<file path="src/rtl/conv_loop_sequencer.sv">
// conv_loop_sequencer: nested r/c/i/j/out_chan loop generator with start/done handshake and pipeline drain.
module conv_loop_sequencer #(
  parameter int OUT_SIZE    = 2,
  parameter int K           = 3,
  parameter int OUT_CHANNEL = 1,
  parameter int PIPE_LAT    = 9
) (
  input  logic       clock_i,
  input  logic       resetn_i,
  input  logic       start_i,
  input  logic       stall_i,
  output logic       busy_o,
  output logic       done_o,
  output logic       iter_valid_o,
  output logic [3:0] r_o,
  output logic [3:0] c_o,
  output logic [3:0] i_o,
  output logic [3:0] j_o,
  output logic [1:0] out_chan_o,
  output logic       acc_clear_o,
  output logic       acc_last_o
);
  typedef enum logic [1:0] {IDLE, RUN, DRAIN, DONE} state_t;
  localparam int DW = PIPE_LAT > 2 ? $clog2(PIPE_LAT) : 1;
  localparam logic [DW-1:0] DRAIN_INIT = DW'(PIPE_LAT > 0 ? PIPE_LAT - 1 : 0);
  state_t state_q, state_d;
  logic [3:0] r_q, r_d, c_q, c_d, i_q, i_d, j_q, j_d;
  logic [1:0] oc_q, oc_d;
  logic [DW-1:0] cnt_q, cnt_d;
  logic adv, j_w, i_w, c_w, r_w, oc_w, cj, ci, cc, cr, co;
  assign j_w  = j_q == 4'(K - 1);
  assign i_w  = i_q == 4'(K - 1);
  assign c_w  = c_q == 4'(OUT_SIZE - 1);
  assign r_w  = r_q == 4'(OUT_SIZE - 1);
  assign oc_w = oc_q == 2'(OUT_CHANNEL - 1);
  // Carry chain: each index steps only when every inner index wraps.
  assign adv = state_q == RUN && !stall_i;
  assign cj  = adv && j_w;
  assign ci  = cj && i_w;
  assign cc  = ci && c_w;
  assign cr  = cc && r_w;
  assign co  = cr && oc_w;
  always_comb begin
    j_d  = adv ? (j_w ? '0 : j_q + 4'd1) : j_q;
    i_d  = cj ? (i_w ? '0 : i_q + 4'd1) : i_q;
    c_d  = ci ? (c_w ? '0 : c_q + 4'd1) : c_q;
    r_d  = cc ? (r_w ? '0 : r_q + 4'd1) : r_q;
    oc_d = cr ? (oc_w ? '0 : oc_q + 2'd1) : oc_q;
    cnt_d = co ? DRAIN_INIT : (state_q == DRAIN && cnt_q != '0) ? cnt_q - 1'b1 : cnt_q;
    state_d = state_q == IDLE  ? (start_i ? RUN : IDLE) :
              state_q == RUN   ? (co ? (PIPE_LAT == 0 ? DONE : DRAIN) : RUN) :
              state_q == DRAIN ? (cnt_q == '0 ? DONE : DRAIN) : IDLE;
  end
  always_ff @(posedge clock_i or negedge resetn_i) begin
    if (!resetn_i) begin
      state_q <= IDLE;
      r_q     <= '0;
      c_q     <= '0;
      i_q     <= '0;
      j_q     <= '0;
      oc_q    <= '0;
      cnt_q   <= '0;
    end else begin
      state_q <= state_d;
      r_q     <= r_d;
      c_q     <= c_d;
      i_q     <= i_d;
      j_q     <= j_d;
      oc_q    <= oc_d;
      cnt_q   <= cnt_d;
    end
  end
  assign busy_o       = state_q == RUN || state_q == DRAIN;
  assign done_o       = state_q == DONE;
  assign iter_valid_o = adv;
  assign r_o          = r_q;
  assign c_o          = c_q;
  assign i_o          = i_q;
  assign j_o          = j_q;
  assign out_chan_o   = oc_q;
  assign acc_clear_o  = adv && i_q == '0 && j_q == '0;
  assign acc_last_o   = adv && i_w && j_w;
endmodule

</file>
<file path="config.mk">
export PLATFORM = ihp-sg13g2
export DESIGN_NAME = conv_loop_sequencer
export DESIGN_NICKNAME = d
export VERILOG_FILES = /design/src/rtl/conv_loop_sequencer.sv
export SDC_FILE = /design/constraint.sdc
export NUM_CORES = 1
export LEC_CHECK = 0
export BUFFER_PORTS_ARGS = -buffer_cell sg13g2_buf_2
export CORE_UTILIZATION = 49
export DETAILED_ROUTE_END_ITERATION = 8
export PLACE_DENSITY = 0.8
export SYNTH_ARGS = -nofsm -noshare
export SYNTH_HDL_FRONTEND = slang
export SYNTH_SLANG_ARGS = --single-unit
export TNS_END_PERCENT = 5
</file>
<file path="constraint.sdc">
create_clock -name clock_i -period 1.05 [get_ports clock_i]
set_input_delay 0.21 -clock clock_i [delete_from_list [all_inputs] [get_ports clock_i]]
set_output_delay 0.21 -clock clock_i [all_outputs]
set_load 0.01 [all_outputs]
</file>
# Yosys cells after proc, flatten, opt, wreduce, memory -nomap -nowiden
# Cells that the tools add are included.
[classes] addsub=6 n_reduce_logical=20 eq_ne=7 muxes=13
[op_table] op="$mux W4" n=6
[op_table] op="$add A4 B1 Y4 const B" n=4
[op_table] op="$logic_not A4 Y1" n=3
[op_table] op="$logic_and A1 B1 Y1" n=11
[op_table] op="$mux W2" n=5
[op_table] op="$eq A4 B1 Y1 const B" n=2
[op_table] op="$eq A4 B2 Y1 const B" n=2
[op_table] op="$eq A2 B2 Y1 const B" n=2
[op_table] op="$logic_not A2 Y1" n=2
[op_table] op="$reduce_bool A4 Y1" n=1
[op_table] op="$sub A4 B1 Y4 const B" n=1
[op_table] op="$add A2 B1 Y2 const B" n=1
[op_table] op="$eq A2 B1 Y1 const B" n=1
[op_table] op="$mux W1" n=2
[op_table] op="$reduce_bool A2 Y1" n=1
[op_table] op="$logic_not A1 Y1" n=1
[op_table] op="$logic_or A1 B1 Y1" n=1
[word_totals] out_inout_bits=23 elab_cells=53 input_bits=4 register_bits=24

# Depth between registers and ports, before layout
[depth] ltp_word=10 ltp_mapped=5 depth_no_buf=4

# Worst setup path before layout
# OpenSTA, ideal clock, no wires.
[synth_timing] path_kind="register to register" from="register i_q[0] (netlist: i_o[0])" to="register oc_q[0] (netlist: out_chan_o[0])" t_arrival_ps=960 path_slack_ps=-32 period_less_slack_ps=1082 n_path_buf=1 stages_incl_launch_ff=6 cell_sequence="dfrbpq_1 -> nor3_1 -> nand3_1 -> buf_4 -> nor3_1 -> mux2_1"
[synth_between] elab_chain_cells=4
[synth_rtl] item="start: declaration" line="27" text="logic [3:0] r_q, r_d, c_q, c_d, i_q, i_d, j_q, j_d;"
[synth_rtl] item="start signal: assignment" line="67" text="i_q <= i_d;"
[synth_rtl] item="$eq A4 B2 Y1" line="32" text="assign i_w = i_q == 4'(K - 1);"
[synth_rtl] item="$logic_and A1 B1 Y1" line="39" text="assign ci = cj && i_w;"
[synth_rtl] item="$logic_and A1 B1 Y1" line="40" text="assign cc = ci && c_w;"
[synth_rtl] item="$logic_and A1 B1 Y1" line="41" text="assign cr = cc && r_w;"
[synth_rtl] item="end signal: assignment" line="61" text="oc_q <= '0;"
[synth_rtl] item="end signal: assignment" line="69" text="oc_q <= oc_d;"
[synth_rtl] item="end: declaration" line="28" text="logic [1:0] oc_q, oc_d;"
# Every way passes these cells.
# A chain may end at the register's enable or synchronous reset.

# Worst setup path after layout
[layout_timing] from="register state_q[1]" to="output port acc_clear_o"
[layout_between] elab_chain_cells=4
[layout_rtl] item="start: declaration" line="26" text="state_t state_q, state_d;"
[layout_rtl] item="start signal: assignment" line="64" text="state_q <= state_d;"
[layout_rtl] item="$eq A2 B1 Y1" line="37" text="assign adv = state_q == RUN && !stall_i;"
[layout_rtl] item="$logic_and A1 B1 Y1" line="37"
[layout_rtl] item="$logic_and A1 B1 Y1 (2 in a row)" line="81" text="assign acc_clear_o = adv && i_q == '0 && j_q == '0;"
[layout_rtl] item="end: declaration" line="20" text="output logic acc_clear_o,"
# Every way passes these cells.

==> results by group <==
Global route
  – All-Layer GR Usage: 5.84%
  – Initial antenna violation count: 0
  – GR Overflow Total: 0
  – Largest net degree at the start of global routing: 9
  – First-pass GRT wire length: 6.63 mm
  – Vias in the first global route: 1059

Worst setup path
  – Critical-path cell list: buf_2 > nand2b_1 > nor2_2 > nand4_1 > nor2_1 > buf_2
  – R2R setup slack: -50 ps
  – Top cell by count, worst path: buf_2
  – Critical Path Sink: acc_clear_o
  – Crit path required time: 840 ps
  – Critical R2R Capture: cnt_q[3]$_DFFE_PN0P_
  – Worst setup path startpoint: state_q[1]$_DFF_PN0_
  – Kind of critical path: reg -> out
  – Critical path arrival: 1000 ps
  – Crit-path max FO: 2
  – Critical Path Sink Type: primary output
  – CP peak stage delay: 200 ps
  – CP max stage cell: dfrbpq_2
  – R2R cell count: 6
  – Startpoint types: flop
  – RR Startpoint: j_o[0]$_DFFE_PN0P_

Floorplan
  – Ports: 27
  – Initial core utilization: 51.0%
  – Tapcell Cnt: 0
  – Vert. Die Dim: 102 um
  – # rows: 17
  – Die ar.: 10300 um^2
  – Core area: 4260 um^2
  – Width of the die: 102 um

Timing
  – Minimum clock period: 1210 ps
  – Setup ws final: -160 ps
  – Clock Skews: 8.87 ps
  – Worst-margin pin slew: 273 ps
  – Total Negative Setup Slacks: -490 ps
  – F_max: 0.826 GHz
  – Final Max Slew Viols: 0
  – Final period utilization: 115%
  – Max-fanout violation count: 0
  – Endpoints failing setup: 12
  – RSZ-0062 raised after global routing: true
  – Rel. slew slack: 89.1%
  – Hold Fails Final Rpt: 0

Clocking
  – Num CTS Buffers: 5
  – Max H-tree Level: 2
  – CTS sink cnt: 24
  – CTS tree: built
  – Clock Pin Slew Worst Setup and Hold Paths: 70 ps
  – Root buffer cell: buf_2
  – CTS Hold Buffers Added: 0
  – Skew-Pair Late Insertion Delay: 200 ps
  – Maximum root-to-sink buffer count: 2

Detailed routing
  – Wirelength, routed: 4.09 mm
  – Antenna Nets Post-Route: 0
  – Per-cell routed wire length: 22.6 um
  – Via/cell ratio: 5.94
  – Initial DRC count: 67
  – DRT Pass-1 Iters: 4
  – DRC viols: 0
  – Via Count: 1076

Job
  – Max Cap Violations: 0

Yosys
  – Post-Syn Nets: 122
  – Share of the yosys chip area belonging to registers: 54.2%
  – Simple-gate share of the synthesized area: 24.5%
  – Multiplexer area fraction after synthesis: 5.02%
  – Yosys top cell area share: 54.2%
  – Largest family of logic cells by synthesized area: simple AND/OR/NAND/NOR gates
  – Average size of a mapped cell: 18.4 um^2
  – Post-Syn Area: 2170 um^2
  – Largest cells by area after synthesis: dfrbpq_1 54%, mux2_1 5.0%, xor2_1 4.7%
  – Synth unique cells: 27
  – Yosys warnings: 1
  – Mapped Cells: 118
  – Xor and xnor area share after synthesis: 7.36%
  – Leading area contributor after synthesis: dfrbpq_1
  – Synth Register Bits: 24
  – Compound-Gate Fraction of Synth Area: 6.02%

Power
  – Pwr dens: 827 nW/um^2
  – Total leakage power: 0.107 uW
  – Overall power: 2300 uW
  – Maximum VDD drop: 5740 uV

Placed design
  – HPWL Detailed: 3.13 mm
  – Final GP Congestion: 0.487
  – Number of port buffers: 26
  – Post-DP Area: 2630 um^2
  – DP Worst Slack: -45.6 ps

Outcome
  – Failing checks: negative setup slack
  – Status: complete, but fails checks

Cells and area
  – Commonest cells after routing, fill and taps aside: 37 x buf_2, 25 x buf_1, 21 x dfrbpq_1
  – Commonest non-fill, non-tap cell in the layout: buf_2
  – Fin nets: 187
  – Ant. Diodes: 0
  – Finished Core Util: 65.4%
  – Share of layout cells above drive strength 1: 30.4%
  – Finished Cell Area: 2790 um^2
  – Area grow syn2layout: 28.3%

Hold path
  – Worst min path class: in -> async
[worst max-delay path, delay by kind of cell, from the launching register on]
family	cells	cell delay, ps
simple gates	4	410
flops	1	200
buf+inv	2	180
[per-layer routing]
layer / vias up / global-route usage, % / wire [um]
Metal1: 561 / - / -
Metal2: 500 / 15.7 / 2330
Metal3: 15 / 8.60 / 1680
Metal4: 0 / 0 / 85
Metal5: - / 0 / 0
[registers in the layout, summed over array words and instances (netlist names)]
name        count
cnt_q           4
r_o             4
out_chan_o      2
j_o             4
c_o             4
state_q         2
i_o             4
[cell families after synthesis]
kind of cell           after synthesis
AND/OR/NAND/NOR                     54
flip-flops                          24
AO/OA/AOI/OAI                       14
XOR/XNOR                            11
buffers and inverters                9
multiplexers                         6
[layout make-up]
cell class                      instances  area (um^2)
Fill cell                             221         1470
Clock buffer                            5         45.4
Inverter                                6         32.7
Multi-Input combinational cell         85          978
Sequential cell                        24         1180
Timing Repair Buffer                   61          548
[power breakdown]
part           switching (uW)  internal (uW)
combinational             313            259
clock                     177           95.3
sequential               55.8           1400
total                     546           1760
[worst min path at each step]
stage | endpoint | slack, ps | cells past startpoint
2_1_floorplan | r_o[3]$_DFFE_PN0P_ | 290 | 1
3_3_place_gp | r_o[3]$_DFFE_PN0P_ | 280 | 1
3_5_place_dp | c_o[0]$_DFFE_PN0P_ | 280 | 1
4_1_cts | c_o[2]$_DFFE_PN0P_ | 240 | 1
5_1_grt | c_o[2]$_DFFE_PN0P_ | 230 | 1
6_report | c_o[1]$_DFFE_PN0P_ | 250 | 1
[metrics by stage]
| stage | std cells | hold slack (ps) |
|---|---|---|
| 3_3_place_gp | 172 | 278 |
| 3_5_place_dp | 172 | 280 |
| 4_1_cts | 181 | 242 |
| 6_report | 181 | 245 |
| 2_1_floorplan | 118 | 291 |
| 5_1_grt | 181 | 229 |
[timing repair]
| action | CTS | global route |
|---|---|---|
| endpoints found under the setup margin | 6 | 25 |
| resized for setup | 6 | 12 |
| setup buffers | 4 | 0 |
| pin swaps | 7 | 3 |
[cells in the mapped netlist]
| master | instances |
|---|---|
| nor2b_1 | 3 |
| nor2_1 | 9 |
| xor2_1 | 7 |
| nand2_1 | 4 |
| nand4_1 | 6 |
| a21o_1 | 1 |
| nor4_1 | 2 |
| o21ai_1 | 9 |
| buf_2 | 1 |
| mux2_1 | 6 |
| or4_1 | 1 |
| dfrbpq_1 | 24 |
| buf_4 | 1 |
| or3_1 | 1 |
| and4_1 | 1 |
| inv_1 | 6 |
| buf_1 | 1 |
| nand3_1 | 4 |
| nor3_2 | 1 |
| and2_1 | 2 |
| nor3_1 | 10 |
| nor4_2 | 2 |
| nand2b_1 | 5 |
| or2_1 | 2 |
| and3_1 | 1 |
| xnor2_1 | 4 |
| a21oi_1 | 4 |
Note: power is estimated with default switching activity, not from simulation.
